$ cat config.mk
export PLATFORM = asap7
export DESIGN_NAME = hack_ctrl_flat
export DESIGN_NICKNAME = d
export VERILOG_FILES = /design/src/rtl/hack_ctrl_if.sv /design/src/rtl/hack_ctrl.sv /design/src/flat_wrapper.sv
export SDC_FILE = /design/constraint.sdc
export NUM_CORES = 1
export LEC_CHECK = 0
export BUFFER_PORTS_ARGS = -buffer_cell BUFx2_ASAP7_75t_R
export CAP_MARGIN = 5
export CORE_ASPECT_RATIO = 1.5
export CORE_UTILIZATION = 53
export CORNER = WC
export CTS_CLUSTER_DIAMETER = 5
export DETAILED_ROUTE_END_ITERATION = 8
export GPL_TIMING_DRIVEN = 0
export PLACE_DENSITY = 0.78
export SETUP_SLACK_MARGIN = 15.0
export SLEW_MARGIN = 20
export SYNTH_ARGS = -nofsm -noshare
export SYNTH_HDL_FRONTEND = slang
export SYNTH_SLANG_ARGS = --single-unit
export TNS_END_PERCENT = 50
$ cat constraint.sdc
# times in ps, capacitances in fF
create_clock -name clk -period 530 [get_ports clk]
set_input_delay 26.5 -clock clk [delete_from_list [all_inputs] [get_ports clk]]
set_output_delay 26.5 -clock clk [all_outputs]
set_load 0.5 [all_outputs]
$ cat src/rtl/hack_ctrl_if.sv
// Memory-side bundle for hack_ctrl: instruction fetch port and data port,
// each a level req held until a single-cycle ack.
interface hack_ctrl_if;
   logic        imem_req;
   logic [14:0] imem_addr;
   logic        imem_ack;
   logic [15:0] imem_rdata;
   logic        dmem_req;
   logic        dmem_we;
   logic [14:0] dmem_addr;
   logic [15:0] dmem_wdata;
   logic        dmem_ack;
   logic [15:0] dmem_rdata;

   modport master (
      output imem_req, imem_addr,
      input  imem_ack, imem_rdata,
      output dmem_req, dmem_we, dmem_addr, dmem_wdata,
      input  dmem_ack, dmem_rdata
   );

   modport slave (
      input  imem_req, imem_addr,
      output imem_ack, imem_rdata,
      input  dmem_req, dmem_we, dmem_addr, dmem_wdata,
      output dmem_ack, dmem_rdata
   );
endinterface

$ cat src/rtl/hack_ctrl.sv
// Multi-cycle Hack CPU sequencer: owns A/D/PC/IR, drives the external ALU,
// fetches over the imem port and reads/writes M over the dmem port.
module hack_ctrl (
   input  logic        clk,
   input  logic        rst_n,
   hack_ctrl_if.master mem,
   output logic [15:0] alu_x_o,
   output logic [15:0] alu_y_o,
   output logic        alu_zx_o,
   output logic        alu_nx_o,
   output logic        alu_zy_o,
   output logic        alu_ny_o,
   output logic        alu_f_o,
   output logic        alu_no_o,
   input  logic [15:0] alu_out_i,
   output logic [14:0] pc_o,
   output logic [15:0] a_reg_o,
   output logic [15:0] d_reg_o,
   output logic        retire_o
);

   typedef enum logic [2:0] {
      S_IDLE   = 3'd0,
      S_FETCH  = 3'd1,
      S_DECODE = 3'd2,
      S_MEMRD  = 3'd3,
      S_EXEC   = 3'd4,
      S_WB     = 3'd5
   } state_t;

   state_t      state_q, state_d;
   logic [14:0] pc_q,  pc_d;
   logic [15:0] a_q,   a_d;
   logic [15:0] d_q,   d_d;
   logic [15:0] ir_q,  ir_d;
   logic [15:0] mdr_q, mdr_d;
   logic [15:0] res_q, res_d;
   logic        jmp_q, jmp_d;
   logic        retire_s;

   function automatic logic jump_taken(input logic [2:0] jbits, input logic [15:0] val);
      logic zr;
      logic ng;
      zr = (val == 16'h0000);
      ng = val[15];
      return (jbits[2] & ng) | (jbits[1] & zr) | (jbits[0] & ~zr & ~ng);
   endfunction

   // State and architectural registers.
   always_ff @(posedge clk or negedge rst_n) begin
      if (!rst_n) begin
         state_q <= S_IDLE;
         pc_q    <= 15'd0;
         a_q     <= 16'h0000;
         d_q     <= 16'h0000;
         ir_q    <= 16'h0000;
         mdr_q   <= 16'h0000;
         res_q   <= 16'h0000;
         jmp_q   <= 1'b0;
      end else begin
         state_q <= state_d;
         pc_q    <= pc_d;
         a_q     <= a_d;
         d_q     <= d_d;
         ir_q    <= ir_d;
         mdr_q   <= mdr_d;
         res_q   <= res_d;
         jmp_q   <= jmp_d;
      end
   end

   // Next-state, register updates and the commit pulse.
   always_comb begin
      state_d  = state_q;
      pc_d     = pc_q;
      a_d      = a_q;
      d_d      = d_q;
      ir_d     = ir_q;
      mdr_d    = mdr_q;
      res_d    = res_q;
      jmp_d    = jmp_q;
      retire_s = 1'b0;
      case (state_q)
         S_IDLE: begin
            state_d = S_FETCH;
         end
         S_FETCH: begin
            if (mem.imem_ack) begin
               ir_d    = mem.imem_rdata;
               state_d = S_DECODE;
            end else begin
               state_d = S_FETCH;
            end
         end
         S_DECODE: begin
            if (!ir_q[15]) begin
               a_d      = ir_q;
               pc_d     = pc_q + 15'd1;
               retire_s = 1'b1;
               state_d  = S_FETCH;
            end else if (ir_q[12]) begin
               state_d = S_MEMRD;
            end else begin
               state_d = S_EXEC;
            end
         end
         S_MEMRD: begin
            if (mem.dmem_ack) begin
               mdr_d   = mem.dmem_rdata;
               state_d = S_EXEC;
            end else begin
               state_d = S_MEMRD;
            end
         end
         S_EXEC: begin
            res_d   = alu_out_i;
            jmp_d   = jump_taken(ir_q[2:0], alu_out_i);
            state_d = S_WB;
         end
         S_WB: begin
            // Jump target and stores use the A value from before this commit.
            if (!ir_q[3] || mem.dmem_ack) begin
               retire_s = 1'b1;
               if (ir_q[5]) begin
                  a_d = res_q;
               end else begin
                  a_d = a_q;
               end
               if (ir_q[4]) begin
                  d_d = res_q;
               end else begin
                  d_d = d_q;
               end
               if (jmp_q) begin
                  pc_d = a_q[14:0];
               end else begin
                  pc_d = pc_q + 15'd1;
               end
               state_d = S_FETCH;
            end else begin
               state_d = S_WB;
            end
         end
         default: begin
            state_d = S_IDLE;
         end
      endcase
   end

   assign mem.imem_req   = (state_q == S_FETCH);
   assign mem.imem_addr  = pc_q;
   assign mem.dmem_req   = (state_q == S_MEMRD) || ((state_q == S_WB) && ir_q[3]);
   assign mem.dmem_we    = (state_q == S_WB) && ir_q[3];
   assign mem.dmem_addr  = a_q[14:0];
   assign mem.dmem_wdata = res_q;

   assign alu_x_o  = d_q;
   assign alu_y_o  = ir_q[12] ? mdr_q : a_q;
   assign alu_zx_o = ir_q[11];
   assign alu_nx_o = ir_q[10];
   assign alu_zy_o = ir_q[9];
   assign alu_ny_o = ir_q[8];
   assign alu_f_o  = ir_q[7];
   assign alu_no_o = ir_q[6];

   assign pc_o     = pc_q;
   assign a_reg_o  = a_q;
   assign d_reg_o  = d_q;
   assign retire_o = retire_s;

endmodule

$ cat src/flat_wrapper.sv
// flat-port wrapper written by rule: the top's interface ports become plain ports
module hack_ctrl_flat 
  (clk, rst_n, alu_x_o, alu_y_o, alu_zx_o, alu_nx_o, alu_zy_o, alu_ny_o, alu_f_o, alu_no_o, alu_out_i, pc_o, a_reg_o, d_reg_o, retire_o, mem_imem_req, mem_imem_addr, mem_imem_ack, mem_imem_rdata, mem_dmem_req, mem_dmem_we, mem_dmem_addr, mem_dmem_wdata, mem_dmem_ack, mem_dmem_rdata);
  hack_ctrl_if mem_i ();
  input  logic clk;
  input  logic rst_n;
  output logic [15:0] alu_x_o;
  output logic [15:0] alu_y_o;
  output logic alu_zx_o;
  output logic alu_nx_o;
  output logic alu_zy_o;
  output logic alu_ny_o;
  output logic alu_f_o;
  output logic alu_no_o;
  input  logic [15:0] alu_out_i;
  output logic [14:0] pc_o;
  output logic [15:0] a_reg_o;
  output logic [15:0] d_reg_o;
  output logic retire_o;
  output wire logic [$bits(mem_i.imem_req)-1:0] mem_imem_req;
  output wire logic [$bits(mem_i.imem_addr)-1:0] mem_imem_addr;
  input wire logic [$bits(mem_i.imem_ack)-1:0] mem_imem_ack;
  input wire logic [$bits(mem_i.imem_rdata)-1:0] mem_imem_rdata;
  output wire logic [$bits(mem_i.dmem_req)-1:0] mem_dmem_req;
  output wire logic [$bits(mem_i.dmem_we)-1:0] mem_dmem_we;
  output wire logic [$bits(mem_i.dmem_addr)-1:0] mem_dmem_addr;
  output wire logic [$bits(mem_i.dmem_wdata)-1:0] mem_dmem_wdata;
  input wire logic [$bits(mem_i.dmem_ack)-1:0] mem_dmem_ack;
  input wire logic [$bits(mem_i.dmem_rdata)-1:0] mem_dmem_rdata;
  assign mem_imem_req = mem_i.imem_req;
  assign mem_imem_addr = mem_i.imem_addr;
  assign mem_i.imem_ack = mem_imem_ack;
  assign mem_i.imem_rdata = mem_imem_rdata;
  assign mem_dmem_req = mem_i.dmem_req;
  assign mem_dmem_we = mem_i.dmem_we;
  assign mem_dmem_addr = mem_i.dmem_addr;
  assign mem_dmem_wdata = mem_i.dmem_wdata;
  assign mem_i.dmem_ack = mem_dmem_ack;
  assign mem_i.dmem_rdata = mem_dmem_rdata;
  hack_ctrl u_core (.clk(clk), .rst_n(rst_n), .mem(mem_i), .alu_x_o(alu_x_o), .alu_y_o(alu_y_o), .alu_zx_o(alu_zx_o), .alu_nx_o(alu_nx_o), .alu_zy_o(alu_zy_o), .alu_ny_o(alu_ny_o), .alu_f_o(alu_f_o), .alu_no_o(alu_no_o), .alu_out_i(alu_out_i), .pc_o(pc_o), .a_reg_o(a_reg_o), .d_reg_o(d_reg_o), .retire_o(retire_o));
endmodule
==> results of run 1 <==
[where the power goes]
part           internal (mW)  switching [mW]  leakage [nW]
Combinational          0.313           0.250           896
Sequential             0.287          0.0637           241
Clock                 0.0414          0.0584          30.6
Total                  0.642           0.372          1170
[synth_stat cells]
cell,number
DFFASRHQNx1,99
INVx1,79
BUFx2,69
OA21x2,63
AND2x2,56
AO21x1,56
NAND2x1,56
OR3x1,17
AOI21x1,14
OAI21x1,12
OR4x1,10
NOR2x1,9
AND3x1,8
BUFx3,5
OR2x2,5
AO32x1,4
OAI22x1,4
OR5x1,4
OA211x2,3
AND4x1,2
AND4x2,2
AO221x1,2
AO22x1,2
AOI22x1,2
BUFx6f,2
BUFx12f,1
BUFx4f,1
INVx2,1
INVx4,1
INVx5,1
NOR2x2,1
OA22x2,1
TIEHIx1,1
[repair_timing]
action,CTS,global route
setup endpoints to repair,1,1
hold buffers,77,0
resized for setup,0,1
hold endpoints to repair,86,0
setup buffers,2,2
[kinds of logic after synthesis]
| logic type | Yosys count | synth area share, % |
|---|---|---|
| DFF | 99 | 47.2 |
| buffers and inverters | 160 | 12.4 |
| and+or+nand+nor | 170 | 19.2 |
| other | 1 | 0.0551 |
| AOI/OAI and AO/OA | 163 | 21.1 |
[routing by layer]
metal	track usage [%]	vias up	part of all wire (%)
M1	-	2530	-
M2	23.9	3624	32
M3	27.8	485	55
M4	3.20	87	9.8
M5	3.18	0	3.9
M6	0	0	0
M7	0	-	0
[worst paths after layout]
path,cells after the start,to,slack (ps),startpoint
max,6,mem_dmem_req,41,u_core.state_q[0]
min,4,u_core.ir_q[11],5,mem_imem_rdata[11]
max reg2reg,7,u_core.mdr_q[5],60,u_core.state_q[0]
min reg2reg,1,u_core.a_reg_o[0],83,u_core.a_reg_o[0]
max in group asynchronous,5,u_core.state_q[2],398,rst_n
min in group asynchronous,5,u_core.mdr_q[7],16,rst_n
[worst register-to-register path, stage delays in order, from the launching register on]
cell,delay (ps)
DFFASRHQNx1,117
BUFx2,53
OR3x1,63
OR2x2,43
BUFx2,38
BUFx2,61
NAND2x1,30
OA21x2,35
[layout make-up]
class	instances	area, sq um	area share [%]
Multi-Input combinational cell	333	32.0	29.4
Sequential cell	99	37.5	34.5
Clock buffer	12	1.40	1.29
Buffer	78	6.14	5.64
Timing Repair Buffer	269	20.1	18.5
Inverter	82	3.72	3.41
Tap cell	110	3.21	2.95
Clock inverter	4	0.379	0.348
Tie cell	99	4.33	3.98
[flip-flops by register name, summed over array words and instances (netlist names)]
register,count
u_core.alu_x_o,16
u_core.mdr_q,16
u_core.a_reg_o,16
u_core.mem.imem_addr,15
u_core.jmp_q,1
u_core.mem.dmem_wdata,16
u_core.state_q,3
u_core.ir_q,16
[metrics by stage]
stage,power (mW),area [sq um],instances
after global routing,1.05,109,1086
after CTS,1.01,109,1084
after detailed placement,0.907,101,989
final,1.01,109,1086
after global placement,0.897,101,987
after floorplan,0.717,83.7,691
==> flow_metrics.env, run 1 <==
export IMPL_syn_area_sq_um=79.4
export IMPL_slew_violations=0
export IMPL_grt_total_usage_pct=12.0
export IMPL_cp_common_cell="BUFx2"
export IMPL_preCtsSetupSlack_ps=55.6
export IMPL_fmax_mhz=2050
export IMPL_clock_latency_ps=95
export IMPL_vias=6726
export IMPL_coreArea_sq_um=148
export IMPL_grt_max_degree=39
export IMPL_dieArea_sq_um=204
export IMPL_wl_per_cell_um=1.85
export IMPL_vias_per_cell=6.19
export IMPL_nFillCells=801
export IMPL_endpoint_kind="output pin"
export IMPL_cp_max_fo=10
export IMPL_cts_tree="done"
export IMPL_setup_viol=0
export IMPL_period_share_pct=92.2
export IMPL_nNetsFinal=1023
export IMPL_rsz0062_at_grt="no"
export IMPL_final_util_pct=73.8
export IMPL_clockRootBuffer="BUFx4"
export IMPL_powerDensity_nw_per_um2=9320
export IMPL_drc=0
export IMPL_hold_viol=0
export IMPL_holdWs_ps=4.78
export IMPL_ant_nets=0
export IMPL_num_rows=55
export IMPL_synthCells=593
export IMPL_path_buf_inv=4
export IMPL_skew_ps=6.97
export IMPL_p_leak_nw=1170
export IMPL_crit_slowest_cell="DFFASRHQNx1"
export IMPL_slew_headroom_pct=26.6
export IMPL_ir_worst_vdd_uv=4050
export IMPL_crit_chain="BUFx2 -> OR3x1 -> BUFx3 -> BUFx2 -> OAI21x1 -> BUFx2"
export IMPL_cts_buffers=9
export IMPL_layout_commonest_cell="BUFx2"
export IMPL_gp_congestion=0.570
export IMPL_die_y_um=17.0
export IMPL_ys_top_cells_by_area="DFFASRHQNx1 (47%), OA21x2 (8.1%), BUFx2 (6.3%)"
export IMPL_io_pins=187
export IMPL_drive_gt1_share_pct=50.9
export IMPL_critPathArrivalTime_ps=462
export IMPL_yosysTopAreaCell="DFFASRHQNx1"
export IMPL_grt_pass1_vias=6514
export IMPL_cp_data_required_time_ps=503
export IMPL_cap_violations=0
export IMPL_slowest_delay_ps=117
export IMPL_cp_top_family="buffers and inverters"
export IMPL_grt_overflow=0
export IMPL_io_buffers=186
export IMPL_start_kind="flop"
export IMPL_fin_tns_setup_ps=0
export IMPL_h_tree_depth=3
export IMPL_drtIter0Drc=137
export IMPL_clock_sinks=99
export IMPL_yosys_warnings=1
export IMPL_diodes=0
export IMPL_dr_wl_m4_um=196
export IMPL_dr_pass1_iters=3
export IMPL_syn_avg_cell_area_sq_um=0.134
export IMPL_final_cell_mix="BUFx2 (336), DFFASRHQNx1 (99), TIEHIx1 (99), INVx1 (79), OA21x2 (63)"
export IMPL_tightest_slew_ps=235
export IMPL_crit_type="flop to output pin"
export IMPL_totalWireLength_um=2010
export IMPL_synth_distinct_cells=33
export IMPL_start_util_pct=53.8
export IMPL_wl_m3_um=1100
export IMPL_setup_ws_ps=41.5
export IMPL_die_w_um=12.0
export IMPL_hp_class="input port to flop"
export IMPL_fin_crit_ps=489
export IMPL_ys_seq_area_share_pct=47.2
export IMPL_clkTransAtPathRegs_ps=45
export IMPL_area_delta_synth_final_pct=37.1
export IMPL_synth_top_cell_area_share_pct=47.2
export IMPL_clockBufferDepth=2
export IMPL_grt_pass1_wl_um=3190
export IMPL_ys_ff_latch=99
export IMPL_dp_hpwl_um=1590
export IMPL_m2Wirelength_um=635
export IMPL_status="finished, final reports clean"
Power figures use the tool's default switching activity.
==> run 2: changes to the inputs <==
--- a/config.mk
+++ b/config.mk
@@ -13,7 +13,7 @@
 export CTS_CLUSTER_DIAMETER = 5
 export DETAILED_ROUTE_END_ITERATION = 8
 export GPL_TIMING_DRIVEN = 0
-export PLACE_DENSITY = 0.78
+export PLACE_DENSITY = 0.86
 export SETUP_SLACK_MARGIN = 15.0
 export SLEW_MARGIN = 20
 export SYNTH_ARGS = -nofsm -noshare
==> flow_metrics.env, run 2 (same netlist as run 1, synthesis figures left out) <==
export IMPL_top_layer="M5"
export IMPL_nNetsFinal=1033
export IMPL_cp_max_fo=10
export IMPL_grt_total_usage_pct=12.2
export IMPL_grt_pass1_wl_um=3210
export IMPL_clock_sinks=99
export IMPL_totalWireLength_um=2020
export IMPL_start_util_pct=53.8
export IMPL_vias=6742
export IMPL_dpl_cell_area_sq_um=101
export IMPL_grt_overflow=0
export IMPL_setup_ws_ps=45.2
export IMPL_grt_max_degree=36
export IMPL_clock_latency_ps=98
export IMPL_cp_data_required_time_ps=503
export IMPL_coreArea_sq_um=148
export IMPL_grt_pass1_vias=6529
export IMPL_fin_crit_ps=485
export IMPL_crit_slowest_cell="DFFASRHQNx1"
export IMPL_status="finished, final reports clean"
export IMPL_hp_class="input port to flop"
export IMPL_start_kind="flop"
export IMPL_dieArea_sq_um=204
export IMPL_m2Wirelength_um=622
export IMPL_gp_congestion=0.551
export IMPL_fmax_mhz=2060
export IMPL_crit_type="flop to output pin"
export IMPL_crit_chain="BUFx6f -> INVx5 -> AND4x2 -> NOR2x2 -> INVx4 -> BUFx4f -> BUFx2"
export IMPL_clockRootBuffer="BUFx4"
export IMPL_slowest_delay_ps=100
export IMPL_critPathArrivalTime_ps=458
export IMPL_ir_worst_vdd_uv=4110
export IMPL_vias_per_cell=6.15
export IMPL_wl_per_cell_um=1.84
export IMPL_cts_resized=0
export IMPL_powerDensity_nw_per_um2=9240
export IMPL_drc=0
export IMPL_drive_gt1_share_pct=51.4
export IMPL_slew_violations=0
export IMPL_fin_tns_setup_ps=0
export IMPL_dr_wl_m4_um=209
export IMPL_p_leak_nw=1170
export IMPL_layout_commonest_cell="BUFx2"
export IMPL_io_pins=187
export IMPL_num_rows=55
export IMPL_tightest_slew_ps=211
export IMPL_die_y_um=17.0
export IMPL_ant_nets=0
export IMPL_cts_tree="done"
export IMPL_h_tree_depth=3
export IMPL_cap_violations=0
export IMPL_skew_ps=7.53
export IMPL_postLayoutCellArea_sq_um=110
export IMPL_setup_viol=0
export IMPL_drtIter0Drc=140
export IMPL_cts_buffers=9
export IMPL_diodes=0
export IMPL_dr_pass1_iters=3
export IMPL_rsz0062_at_grt="no"
export IMPL_io_buffers=186
export IMPL_final_cell_mix="BUFx2 (347), DFFASRHQNx1 (99), TIEHIx1 (99), INVx1 (79), OA21x2 (63)"
export IMPL_clkTransAtPathRegs_ps=43
export IMPL_holdWs_ps=6.98
export IMPL_period_share_pct=91.5
export IMPL_hold_viol=0
export IMPL_slew_headroom_pct=34.0
export IMPL_die_w_um=12.0
export IMPL_p_total_mw=1.01
export IMPL_preCtsSetupSlack_ps=61.5
export IMPL_clockBufferDepth=2
export IMPL_dp_hpwl_um=1530
export IMPL_endpoint_kind="output pin"
export IMPL_wl_m3_um=1090
export IMPL_area_delta_synth_final_pct=38.1
[run 2: where the power goes]
part	internal (mW)	switching, mW
logic	0.315	0.251
registers	0.287	0.0632
clock network	0.0370	0.0589
total	0.639	0.374
[run 2: layout make-up]
type	count	area, sq um
fill	712	37.8
sequential	99	37.5
multi-input combinational	333	32.0
timing repair buffer	279	20.9
buffer	78	6.14
tie	99	4.33
inverter	82	3.70
tap	110	3.21
clock buffer	12	1.27
clock inverter	4	0.612
[run 2: critical path, delay by kind of cell (launching register included)]
kind	cells	cell delay, ps
flops	1	100
buf+inv	5	159
simple gates	2	97
[run 2: final timing paths]
path,from,to,depth (start not counted),slack (ps)
worst max-delay path,u_core.state_q[1],retire_o,7,45
worst min register to register,u_core.a_reg_o[0],u_core.a_reg_o[0],1,81
min in group asynchronous,rst_n,u_core.ir_q[3],5,21
worst max register to register,u_core.state_q[0],u_core.alu_x_o[14],6,62
worst min-delay path,mem_imem_rdata[2],u_core.ir_q[2],4,7
max in group asynchronous,rst_n,u_core.alu_x_o[11],5,404
[run 2: what timing repair did]
item | 4_1_cts | 5_1_grt
pin swaps | 0 | 0
setup endpoints to repair | 1 | 1
endpoints found under the hold margin | 101 | 6
setup buffers | 2 | 4
hold buffers | 79 | 6
[run 2: through the flow]
step | util [%] | cells
3_3_place_gp | 68.1 | 987
5_1_grt | 74.3 | 1096
6_report | 74.3 | 1096
3_5_place_dp | 68.6 | 989
4_1_cts | 73.9 | 1086
2_1_floorplan | - | 691
[run 2: layer usage]
layer / vias to the layer above / track usage, %
M1: 2550 / -
M2: 3577 / 24.2
M3: 510 / 27.4
M4: 105 / 3.64
M5: 0 / 3.88
M6: 0 / 0
M7: - / 0
